$ cat src/rtl/arm_position_writer.sv
// Write side of the arm position RAM: appends operator-entered positions at sequential
// addresses, zero-fills the RAM on a clear request, and exports fill/overflow status.
module arm_position_writer #(
    parameter int unsigned DATA_WIDTH    = 16,
    parameter int unsigned ADDRESS_WIDTH = 9,
    parameter int unsigned MEM_DEPTH     = 2 ** ADDRESS_WIDTH
) (
    input  logic                     clk,
    input  logic                     rst,
    input  logic                     wr_req,
    input  logic                     clr_req,
    input  logic [DATA_WIDTH-1:0]    position,
    output logic                     mem_we,
    output logic [ADDRESS_WIDTH-1:0] mem_addr,
    output logic [DATA_WIDTH-1:0]    mem_wdata,
    output logic [ADDRESS_WIDTH:0]   count,
    output logic                     full,
    output logic                     overflow,
    output logic                     busy
);

    localparam int unsigned CW = ADDRESS_WIDTH + 1;
    localparam logic [CW-1:0] DEPTH = CW'(MEM_DEPTH);

    typedef enum logic [1:0] {
        IDLE  = 2'd0,
        WRITE = 2'd1,
        CLEAR = 2'd2,
        FULL  = 2'd3
    } state_e;

    state_e                   state_q, state_d;
    logic                     mem_we_q, mem_we_d;
    logic [ADDRESS_WIDTH-1:0] mem_addr_q, mem_addr_d;
    logic [DATA_WIDTH-1:0]    mem_wdata_q, mem_wdata_d;
    logic [CW-1:0]            count_q, count_d;
    logic                     overflow_q, overflow_d;
    logic [CW-1:0]            clr_addr_q, clr_addr_d;

    // Next-state and registered-output logic
    always_comb begin
        state_d     = state_q;
        mem_we_d    = 1'b0;
        mem_addr_d  = mem_addr_q;
        mem_wdata_d = mem_wdata_q;
        count_d     = count_q;
        overflow_d  = overflow_q;
        clr_addr_d  = clr_addr_q;

        case (state_q)
            IDLE: begin
                if (clr_req) begin
                    state_d    = CLEAR;
                    clr_addr_d = '0;
                end else if (wr_req) begin
                    mem_we_d    = 1'b1;
                    mem_addr_d  = count_q[ADDRESS_WIDTH-1:0];
                    mem_wdata_d = position;
                    count_d     = count_q + CW'(1);
                    state_d     = WRITE;
                end
            end
            WRITE: begin
                state_d = (count_q == DEPTH) ? FULL : IDLE;
            end
            CLEAR: begin
                // Sweep one address per cycle; the extra counter bit marks sweep completion
                if (clr_addr_q == DEPTH) begin
                    count_d    = '0;
                    overflow_d = 1'b0;
                    state_d    = IDLE;
                end else begin
                    mem_we_d    = 1'b1;
                    mem_addr_d  = clr_addr_q[ADDRESS_WIDTH-1:0];
                    mem_wdata_d = '0;
                    clr_addr_d  = clr_addr_q + CW'(1);
                end
            end
            FULL: begin
                if (clr_req) begin
                    state_d    = CLEAR;
                    clr_addr_d = '0;
                end else if (wr_req) begin
                    overflow_d = 1'b1;
                end
            end
            default: state_d = IDLE;
        endcase
    end

    always_ff @(posedge clk or negedge rst) begin
        if (!rst) begin
            state_q     <= IDLE;
            mem_we_q    <= 1'b0;
            mem_addr_q  <= '0;
            mem_wdata_q <= '0;
            count_q     <= '0;
            overflow_q  <= 1'b0;
            clr_addr_q  <= '0;
        end else begin
            state_q     <= state_d;
            mem_we_q    <= mem_we_d;
            mem_addr_q  <= mem_addr_d;
            mem_wdata_q <= mem_wdata_d;
            count_q     <= count_d;
            overflow_q  <= overflow_d;
            clr_addr_q  <= clr_addr_d;
        end
    end

    assign mem_we    = mem_we_q;
    assign mem_addr  = mem_addr_q;
    assign mem_wdata = mem_wdata_q;
    assign count     = count_q;
    assign overflow  = overflow_q;
    assign full      = (count_q == DEPTH);
    assign busy      = (state_q == WRITE) || (state_q == CLEAR);

endmodule

$ cat config.mk
export PLATFORM = asap7
export DESIGN_NAME = arm_position_writer
export DESIGN_NICKNAME = d
export VERILOG_FILES = /design/src/rtl/arm_position_writer.sv
export SDC_FILE = /design/constraint.sdc
export NUM_CORES = 1
export LEC_CHECK = 0
export ABC_AREA = 0
export BUFFER_PORTS_ARGS = -buffer_cell BUFx4_ASAP7_75t_R
export CORE_AREA = 1 1 9.2 9.4
export CORNER = BC
export DETAILED_ROUTE_END_ITERATION = 6
export DIE_AREA = 0 0 10.2 10.4
export PLACE_DENSITY = 0.92
export SYNTH_ARGS = -nofsm -noshare
export SYNTH_HDL_FRONTEND = slang
export SYNTH_SLANG_ARGS = --single-unit
$ cat constraint.sdc
# times in ps, capacitances in fF
create_clock -name clk -period 530 [get_ports clk]
set_input_delay 79.5 -clock clk [delete_from_list [all_inputs] [get_ports clk]]
set_output_delay 79.5 -clock clk [all_outputs]
set_load 2 [all_outputs]
==> results of run 1 <==
## state kept, by name (all words and copies together) (netlist names)
| name | count |
|---|---|
| mem_addr | 9 |
| state_q | 2 |
| overflow | 1 |
| mem_we | 1 |
| clr_addr_q | 10 |
| count | 10 |
| mem_wdata | 16 |
## through the flow
stage / hold WS [ps] / util / cell area, µm² / setup WS, ps
finish: 42.5 / 0.723 / 47.7 / 174
floorplan: 44.4 / - / 40.7 / 314
CTS: 46.6 / 0.723 / 47.7 / 173
global route: 43.2 / 0.723 / 47.7 / 158
detailed placement: 46.0 / 0.712 / 47.0 / 224
global placement: 45.6 / 0.712 / 47.0 / 227
## final cells by class
cell class | instances | area [µm²]
flip-flops and latches | 49 | 18.6
fillers | 342 | 18.3
multi-input cells | 145 | 16.3
repair buffers | 58 | 5.92
inverters | 53 | 2.36
tie cells | 49 | 2.14
well taps | 60 | 1.75
clock buffers | 7 | 0.612
clock inverters | 1 | 0.0729
## Yosys cell counts (all sizes together)
master | instances | share of area
AND2 | 6 | 0.014
AND3 | 13 | 0.029
AND4 | 8 | 0.022
AND5 | 1 | 0.0030
AO21 | 17 | 0.039
AO211 | 2 | 0.012
AO22 | 16 | 0.058
AO221 | 3 | 0.011
AO32 | 6 | 0.018
AOI21 | 11 | 0.033
BUF | 15 | 0.034
DFFASRHQN | 49 | 0.48
INV | 53 | 0.061
NAND2 | 11 | 0.025
NOR2 | 3 | 0.0068
NOR3 | 2 | 0.0083
OA21 | 5 | 0.013
OA211 | 12 | 0.036
OA22 | 1 | 0.0038
OA221 | 1 | 0.0060
OA31 | 2 | 0.011
OA33 | 1 | 0.0038
OAI21 | 6 | 0.018
OR2 | 1 | 0.0023
OR3 | 4 | 0.0091
OR4 | 6 | 0.016
OR5 | 5 | 0.015
TIEHI | 1 | 0.0011
XNOR2 | 2 | 0.0083
## critical path, delay by kind of cell (launching register included)
family / cells / cell delay [ps]
simple gates: 2 / 93
buf+inv: 2 / 72
flops: 1 / 68
## layer usage
metal	vias up	wire [µm]	GRT usage
M7	-	0	0
M6	0	0	0
M5	0	20	0.0204
M4	34	106	0.0275
M3	232	393	0.187
M2	1540	245	0.205
M1	1070	-	-
## worst paths after layout
check,from,to,slack [ps],cells past startpoint
max in group asynchronous,rst,clr_addr_q[8]$_DFFE_PN0P_,455,1
min in group clk,mem_wdata[3]$_DFFE_PN0P_,mem_wdata[3]$_DFFE_PN0P_,46,2
worst max-delay path,state_q[1]$_DFFE_PN0P_,busy,174,4
worst min register to register,mem_wdata[3]$_DFFE_PN0P_,mem_wdata[3]$_DFFE_PN0P_,46,2
worst min-delay path,rst,mem_wdata[2]$_DFFE_PN0P_,43,1
worst max register to register,state_q[1]$_DFFE_PN0P_,mem_addr[5]$_DFFE_PN0P_,229,5
## cell families (layout without fill, tap and decap cells)
| kind of cell | count (synthesis) | after routing | share of synthesized area |
|---|---|---|---|
| AO/OA/AOI/OAI | 83 | 83 | 0.264 |
| XOR/XNOR | 2 | 2 | 0.00831 |
| buffers and inverters | 68 | 119 | 0.0949 |
| flip-flops | 49 | 49 | 0.481 |
| other | 1 | 49 | 0.00113 |
| AND/OR/NAND/NOR | 60 | 60 | 0.150 |
## power by group through the flow
stage          registers (mW)  clock network (mW)  logic (mW)
6_report                0.161              0.0683       0.116
5_1_grt                 0.163              0.0720       0.121
4_1_cts                 0.161              0.0689       0.116
3_5_place_dp            0.164                   0       0.116
3_3_place_gp            0.163                   0       0.115
2_1_floorplan           0.155                   0      0.0885
==> flow_summary.html, run 1 <==
<table>
<tr><th>Metric</th><th>Value</th></tr>
<tr><th colspan="2">Pwr</th></tr>
<tr><td>Internal Power</td><td>0.225 mW</td></tr>
<tr><td>Sw Ratio</td><td>0.351</td></tr>
<tr><td>Logic pwr share</td><td>0.336</td></tr>
<tr><td>Total power consumption of the routed design</td><td>0.346 mW</td></tr>
<tr><td>Net switching power</td><td>0.121 mW</td></tr>
<tr><td>Power Density</td><td>7250 nW/µm²</td></tr>
<tr><td>Seq pwr share</td><td>0.466</td></tr>
<tr><td>Power share of the clock group</td><td>0.197</td></tr>
<tr><td>Worst ir drop on vdd</td><td>1.80 mV</td></tr>
<tr><td>Leakage power of the design</td><td>24.2 nW</td></tr>
<tr><th colspan="2">Placed design</th></tr>
<tr><td>Placed cell count</td><td>414</td></tr>
<tr><td>Count of buffers from port buffering</td><td>58</td></tr>
<tr><td>Gpl congestion</td><td>0.512</td></tr>
<tr><td>HPWL Detailed</td><td>576 µm</td></tr>
<tr><th colspan="2">Layout</th></tr>
<tr><td>Area growth from synthesis to layout</td><td>23.7%</td></tr>
<tr><td>Fraction of layout instances using a drive strength above 1</td><td>0.307</td></tr>
<tr><td>Final Instance Count excl. Fillers</td><td>422</td></tr>
<tr><td>Commonest non-fill, non-tap cells in the layout</td><td>58 x BUFx4_ASAP7_75t_R, 52 x INVx1_ASAP7_75t_R, 49 x DFFASRHQNx1_ASAP7_75t_R, 49 x TIEHIx1_ASAP7_75t_R, 17 x AO21x1_ASAP7_75t_R</td></tr>
<tr><td>Antenna diodes</td><td>0</td></tr>
<tr><td>Post-layout net count</td><td>381</td></tr>
<tr><td>Most common cell after layout, fill and taps aside</td><td>BUFx4_ASAP7_75t_R</td></tr>
<tr><th colspan="2">Route</th></tr>
<tr><td>Vias per Instance</td><td>6.82</td></tr>
<tr><td>Vias</td><td>2876</td></tr>
<tr><td>First-pass iteration count of the detailed router</td><td>3</td></tr>
<tr><td>Number of DRC markers in iteration 0</td><td>51</td></tr>
<tr><td>Number of antenna-violating nets in the routed design</td><td>0</td></tr>
<tr><td>Number of remaining DRC errors</td><td>0</td></tr>
<tr><td>Average wire per standard cell</td><td>1.81 µm</td></tr>
<tr><td>Total Wirelength</td><td>765 µm</td></tr>
<tr><th colspan="2">Floorplan</th></tr>
<tr><td>Starting utilization of the core area</td><td>0.584</td></tr>
<tr><td>Core area</td><td>66.0 µm²</td></tr>
<tr><td>Number of cell rows</td><td>30</td></tr>
<tr><td>Die span in y</td><td>10.4 µm</td></tr>
<tr><td>Number of top-level pins</td><td>59</td></tr>
<tr><td>Area of the die</td><td>106 µm²</td></tr>
<tr><td>X dimension of the die</td><td>10.2 µm</td></tr>
<tr><th colspan="2">Synthesis</th></tr>
<tr><td>Number of synthesized register bits</td><td>49</td></tr>
<tr><td>Count of yosys warnings during synthesis</td><td>1</td></tr>
<tr><td>Post-synth design cell area</td><td>38.6 µm²</td></tr>
<tr><td>Proportion of synthesized chip area in sequential cells</td><td>0.481</td></tr>
<tr><td>Count of different cell masters after synthesis</td><td>34</td></tr>
<tr><td>Post-synthesis average cell area</td><td>0.147 µm²</td></tr>
<tr><td>Post-synthesis cell count</td><td>263</td></tr>
<tr><th colspan="2">Clocking</th></tr>
<tr><td>Number of buffers created by CTS</td><td>5</td></tr>
<tr><td>Clock latency on the worst-skew pair</td><td>42 ps</td></tr>
<tr><td>Post-CTS setup-driven buffer insertion count</td><td>0</td></tr>
<tr><td>Max clock buf depth</td><td>2</td></tr>
<tr><td>Sinks on Clock Net</td><td>49</td></tr>
<tr><td>Gates resized, CTS repair</td><td>0</td></tr>
<tr><td>H-Tree Level Count</td><td>2</td></tr>
<tr><td>CTS tree</td><td>done</td></tr>
<tr><td>CTS root buffer</td><td>BUFx2_ASAP7_75t_R</td></tr>
<tr><td>Number of hold buffers added after cts</td><td>0</td></tr>
<tr><td>Register clock-pin slew on the reported worst setup and hold paths</td><td>33 ps</td></tr>
<tr><th colspan="2">STA</th></tr>
<tr><td>Number of pins with negative max-slew slack in the final report</td><td>0</td></tr>
<tr><td>Number of failing hold endpoints at the final stage</td><td>0</td></tr>
<tr><td>Max-slew headroom at the worst pin</td><td>0.534</td></tr>
<tr><td>Transition at the pin with the smallest max-transition slack</td><td>149 ps</td></tr>
<tr><td>Post-route setup TNS</td><td>0 ps</td></tr>
<tr><td>Max frequency</td><td>2.81 GHz</td></tr>
<tr><td>Clock tree skew after final layout</td><td>5.04 ps</td></tr>
<tr><td>Tmin final</td><td>356 ps</td></tr>
<tr><td>Total setup violations reported at the end of the flow</td><td>0</td></tr>
<tr><td>Final cycle utilization of the critical path</td><td>0.672</td></tr>
<tr><td>Unrepaired setup endpoints after global routing</td><td>no</td></tr>
<tr><th colspan="2">Critical path</th></tr>
<tr><td>Cell seen most often among critical-path stages</td><td>NAND2x1_ASAP7_75t_R</td></tr>
<tr><td>Delay contributed by the slowest stage of the critical path</td><td>68 ps</td></tr>
<tr><td>Data required time of the critical path</td><td>451 ps</td></tr>
<tr><td>Worst setup path category</td><td>register to output pin</td></tr>
<tr><td>Slowest cell on the critical path</td><td>DFFASRHQNx1_ASAP7_75t_R</td></tr>
<tr><td>Arrival time reported for the critical path endpoint</td><td>277 ps</td></tr>
<tr><td>Cells traversed along the worst timing path</td><td>INVx1 -&gt; NAND2x1 -&gt; NAND2x1 -&gt; BUFx4</td></tr>
<tr><td>Startpoint type of the worst setup path</td><td>register</td></tr>
<tr><td>Critical path fanouts, max</td><td>26</td></tr>
<tr><td>Critical Path End Type</td><td>output pin</td></tr>
<tr><th colspan="2">GRT</th></tr>
<tr><td>Largest net degree at the start of global routing</td><td>50</td></tr>
<tr><td>Overall routing resource usage</td><td>0.0899</td></tr>
<tr><td>Number of global-route vias before repair</td><td>2648</td></tr>
<tr><td>Wire length of the first global-routing pass</td><td>1240 µm</td></tr>
<tr><td>Global route total overflow</td><td>0</td></tr>
<tr><th colspan="2">Worst hold path</th></tr>
<tr><td>Min-Delay Path Class</td><td>primary input to asynchronous set/reset pin</td></tr>
<tr><th colspan="2">Run</th></tr>
<tr><td>Maximum capacitance violations</td><td>0</td></tr>
<tr><th colspan="2">Outcome</th></tr>
<tr><td>Status</td><td>finished clean</td></tr>
</table>
Note: power is estimated with default switching activity, not from simulation.
==> inputs of run 2 (changes only) <==
- CORE_AREA: 1 1 9.2 9.4 -> 1 1 9.9 10.1
- DIE_AREA: 0 0 10.2 10.4 -> 0 0 10.9 11.1
- PLACE_DENSITY: 0.92 -> 0.84
- clock period: 530 -> 313 ps (I/O delays scaled with it)
==> run 2 against run 1 <==
Final cell count increased by 2.1%. Clock-buffer cell count decreased by 2. Critical path depth increased by 1. Die area increased by 14%. Core utilization decreased by 11 points. Sequential power increased by 70%. Clock skew increased by 0.056 ps. First-iteration DRC count increased by 41%. Register-to-register slack got worse by 160 ps. Wire length increased by 2.7%. Global-route usage decreased by 0.93 points. Critical path type unchanged.
==> flow_summary.html, run 2 (synthesized netlist as in run 1, its figures left out) <==
<table>
<tr><th>Metric</th><th>Value</th></tr>
<tr><th colspan="2">Clocking</th></tr>
<tr><td>Max clock buf depth</td><td>2 (unchanged)</td></tr>
<tr><td>Register clock-pin slew on the reported worst setup and hold paths</td><td>35 ps (+2 ps)</td></tr>
<tr><td>Number of hold buffers added after cts</td><td>0 (unchanged)</td></tr>
<tr><td>CTS tree</td><td>done</td></tr>
<tr><td>H-Tree Level Count</td><td>2 (unchanged)</td></tr>
<tr><td>Post-CTS setup-driven buffer insertion count</td><td>0 (unchanged)</td></tr>
<tr><td>Gates resized, CTS repair</td><td>0 (unchanged)</td></tr>
<tr><td>Clock latency on the worst-skew pair</td><td>43 ps (about the same)</td></tr>
<tr><td>Number of buffers created by CTS</td><td>5 (unchanged)</td></tr>
<tr><td>Sinks on Clock Net</td><td>49 (unchanged)</td></tr>
<tr><td>CTS root buffer</td><td>BUFx2_ASAP7_75t_R</td></tr>
<tr><th colspan="2">Critical path</th></tr>
<tr><td>Critical Path End Type</td><td>output pin</td></tr>
<tr><td>Total buffers and inverters traversed by the critical path</td><td>3 (+1)</td></tr>
<tr><td>Delay contributed by the slowest stage of the critical path</td><td>69 ps (about the same)</td></tr>
<tr><td>Data required time of the critical path</td><td>266 ps (-184 ps)</td></tr>
<tr><td>Cells traversed along the worst timing path</td><td>INVx1 -&gt; BUFx3 -&gt; NAND2x1 -&gt; NAND2x1 -&gt; BUFx4</td></tr>
<tr><td>Worst setup path category</td><td>register to output pin</td></tr>
<tr><td>Slowest cell on the critical path</td><td>DFFASRHQNx1_ASAP7_75t_R</td></tr>
<tr><td>Category of cells accounting for the largest share of critical-path delay</td><td>flip-flops</td></tr>
<tr><td>Startpoint type of the worst setup path</td><td>register</td></tr>
<tr><td>Arrival time reported for the critical path endpoint</td><td>205 ps (-72 ps)</td></tr>
<tr><td>Cell seen most often among critical-path stages</td><td>NAND2x1_ASAP7_75t_R</td></tr>
<tr><td>Critical path fanouts, max</td><td>15 (-42%)</td></tr>
<tr><th colspan="2">Pwr</th></tr>
<tr><td>Net switching power</td><td>0.211 mW (+74%)</td></tr>
<tr><td>Internal Power</td><td>0.367 mW (+64%)</td></tr>
<tr><td>Logic pwr share</td><td>0.337 (about the same)</td></tr>
<tr><td>Sw Ratio</td><td>0.365 (+0.0141)</td></tr>
<tr><td>Seq pwr share</td><td>0.473 (+0.007)</td></tr>
<tr><td>Power share of the clock group</td><td>0.190 (-0.007)</td></tr>
<tr><td>Total power consumption of the routed design</td><td>0.578 mW (+67%)</td></tr>
<tr><td>Leakage power of the design</td><td>24.5 nW (+1.5%)</td></tr>
<tr><td>Worst ir drop on vdd</td><td>4.07 mV (+130%)</td></tr>
<tr><td>Power Density</td><td>12000 nW/µm² (+66%)</td></tr>
<tr><th colspan="2">Route</th></tr>
<tr><td>Total Wirelength</td><td>786 µm (+2.7%)</td></tr>
<tr><td>Detail Route M4 WL</td><td>75 µm (-29%)</td></tr>
<tr><td>Routed length on M2</td><td>277 µm (+13%)</td></tr>
<tr><td>First-pass iteration count of the detailed router</td><td>4 (+1)</td></tr>
<tr><td>Number of DRC markers in iteration 0</td><td>72 (+41%)</td></tr>
<tr><td>Routed wire length on M3</td><td>390 µm (-0.76%)</td></tr>
<tr><td>Average wire per standard cell</td><td>1.82 µm (+0.60%)</td></tr>
<tr><td>Vias per Instance</td><td>6.79 (-0.39%)</td></tr>
<tr><td>Vias</td><td>2926 (+1.7%)</td></tr>
<tr><td>Number of antenna-violating nets in the routed design</td><td>0 (unchanged)</td></tr>
<tr><td>Number of remaining DRC errors</td><td>0 (unchanged)</td></tr>
<tr><th colspan="2">GRT</th></tr>
<tr><td>Number of global-route vias before repair</td><td>2674 (+0.98%)</td></tr>
<tr><td>Wire length of the first global-routing pass</td><td>1270 µm (+2.3%)</td></tr>
<tr><td>Global route total overflow</td><td>0 (unchanged)</td></tr>
<tr><td>Largest net degree at the start of global routing</td><td>50 (unchanged)</td></tr>
<tr><td>Overall routing resource usage</td><td>0.0806 (-0.00928)</td></tr>
<tr><th colspan="2">STA</th></tr>
<tr><td>Max frequency</td><td>3.97 GHz</td></tr>
<tr><td>Number of failing hold endpoints at the final stage</td><td>0 (unchanged)</td></tr>
<tr><td>Post-route setup TNS</td><td>0 ps (unchanged)</td></tr>
<tr><td>Transition at the pin with the smallest max-transition slack</td><td>108 ps (-41.2 ps)</td></tr>
<tr><td>Clock tree skew after final layout</td><td>5.10 ps (+0.0561 ps)</td></tr>
<tr><td>Tmin final</td><td>252 ps</td></tr>
<tr><td>Number of pins with negative max-slew slack in the final report</td><td>0 (unchanged)</td></tr>
<tr><td>Max-slew headroom at the worst pin</td><td>0.663 (+0.129)</td></tr>
<tr><td>Total setup violations reported at the end of the flow</td><td>0 (unchanged)</td></tr>
<tr><td>Unrepaired setup endpoints after global routing</td><td>no</td></tr>
<tr><td>Final cycle utilization of the critical path</td><td>0.806</td></tr>
<tr><th colspan="2">Layout</th></tr>
<tr><td>Antenna diodes</td><td>0 (unchanged)</td></tr>
<tr><td>Max FFs per register</td><td>16 (unchanged)</td></tr>
<tr><td>Post-layout net count</td><td>384 (+0.79%)</td></tr>
<tr><td>Final Instance Count excl. Fillers</td><td>431 (+2.1%)</td></tr>
<tr><td>Commonest non-fill, non-tap cells in the layout</td><td>58 x BUFx4_ASAP7_75t_R, 52 x INVx1_ASAP7_75t_R, 49 x DFFASRHQNx1_ASAP7_75t_R, 49 x TIEHIx1_ASAP7_75t_R, 17 x AO21x1_ASAP7_75t_R</td></tr>
<tr><td>Final non-filler cell area</td><td>48.1 µm² (+0.79%)</td></tr>
<tr><td>Fraction of layout instances using a drive strength above 1</td><td>0.312 (+0.00570)</td></tr>
<tr><td>Area growth from synthesis to layout</td><td>24.7%</td></tr>
<tr><td>Most common cell after layout, fill and taps aside</td><td>BUFx4_ASAP7_75t_R</td></tr>
<tr><th colspan="2">Placed design</th></tr>
<tr><td>Placed cell count</td><td>423 (+2.2%)</td></tr>
<tr><td>Placed Area</td><td>47.5 µm² (+0.93%)</td></tr>
<tr><td>HPWL Detailed</td><td>594 µm (+3.2%)</td></tr>
<tr><td>Count of buffers from port buffering</td><td>58 (unchanged)</td></tr>
<tr><td>Gpl congestion</td><td>0.553 (+7.9%)</td></tr>
<tr><th colspan="2">Floorplan</th></tr>
<tr><td>Starting utilization of the core area</td><td>0.489 (-0.0952)</td></tr>
<tr><td>Area of the die</td><td>121 µm² (+14%)</td></tr>
<tr><td>Number of top-level pins</td><td>59 (unchanged)</td></tr>
<tr><td>Core area</td><td>78.9 µm² (+19%)</td></tr>
<tr><td>Die span in y</td><td>11.1 µm (+6.7%)</td></tr>
<tr><td>Number of cell rows</td><td>33 (+10%)</td></tr>
<tr><td>X dimension of the die</td><td>10.9 µm (+6.9%)</td></tr>
<tr><th colspan="2">Run</th></tr>
<tr><td>Maximum capacitance violations</td><td>0 (unchanged)</td></tr>
<tr><th colspan="2">Outcome</th></tr>
<tr><td>Status</td><td>finished clean</td></tr>
<tr><th colspan="2">Worst hold path</th></tr>
<tr><td>Min-Delay Path Class</td><td>primary input to asynchronous set/reset pin</td></tr>
</table>
[run 2: path summary, 6_finish.rpt]
kind / startpoint / end / slack [ps] / depth (start not counted)
worst max-delay path: state_q[1]$_DFFE_PN0P_ / busy / 61 / 5
min in group clk: position[2] / mem_wdata[2]$_DFFE_PN0P_ / 18 / 2
worst min register to register: mem_wdata[1]$_DFFE_PN0P_ / mem_wdata[1]$_DFFE_PN0P_ / 47 / 2
max in group asynchronous: rst / mem_addr[0]$_DFFE_PN0P_ / 272 / 1
worst max register to register: clr_addr_q[5]$_DFFE_PN0P_ / mem_addr[1]$_DFFE_PN0P_ / 73 / 5
worst min-delay path: rst / clr_addr_q[1]$_DFFE_PN0P_ / 7 / 1
[run 2: area by class of cell]
type	instances	area (µm²)
tie cells	49	2.14
multi-input cells	145	16.3
clock buffers	5	0.365
flip-flops and latches	49	18.6
inverters	53	2.36
clock inverters	3	0.262
fillers	425	30.8
repair buffers	61	6.18
well taps	66	1.92
[run 2: layer usage]
metal | GRT usage | vias up
M7 | 0 | -
M6 | 0 | 0
M5 | 0.0309 | 2
M4 | 0.0164 | 53
M3 | 0.162 | 243
M2 | 0.184 | 1552
M1 | - | 1076
[run 2: through the flow]
step	hold WS (ps)	setup slack (ps)	util
CTS	13.7	60.8	0.610
detailed placement	46.4	84.4	0.602
global route	9.79	52.3	0.610
finish	7.44	60.8	0.610
floorplan	30.0	125	-
global placement	45.8	89.3	0.602
[run 2: power groups by stage]
stage | clock network [mW] | registers, mW | logic [mW]
floorplan | 0 | 0.263 | 0.150
global placement | 0 | 0.276 | 0.194
detailed placement | 0 | 0.278 | 0.195
CTS | 0.112 | 0.273 | 0.196
global route | 0.117 | 0.277 | 0.204
finish | 0.110 | 0.273 | 0.195
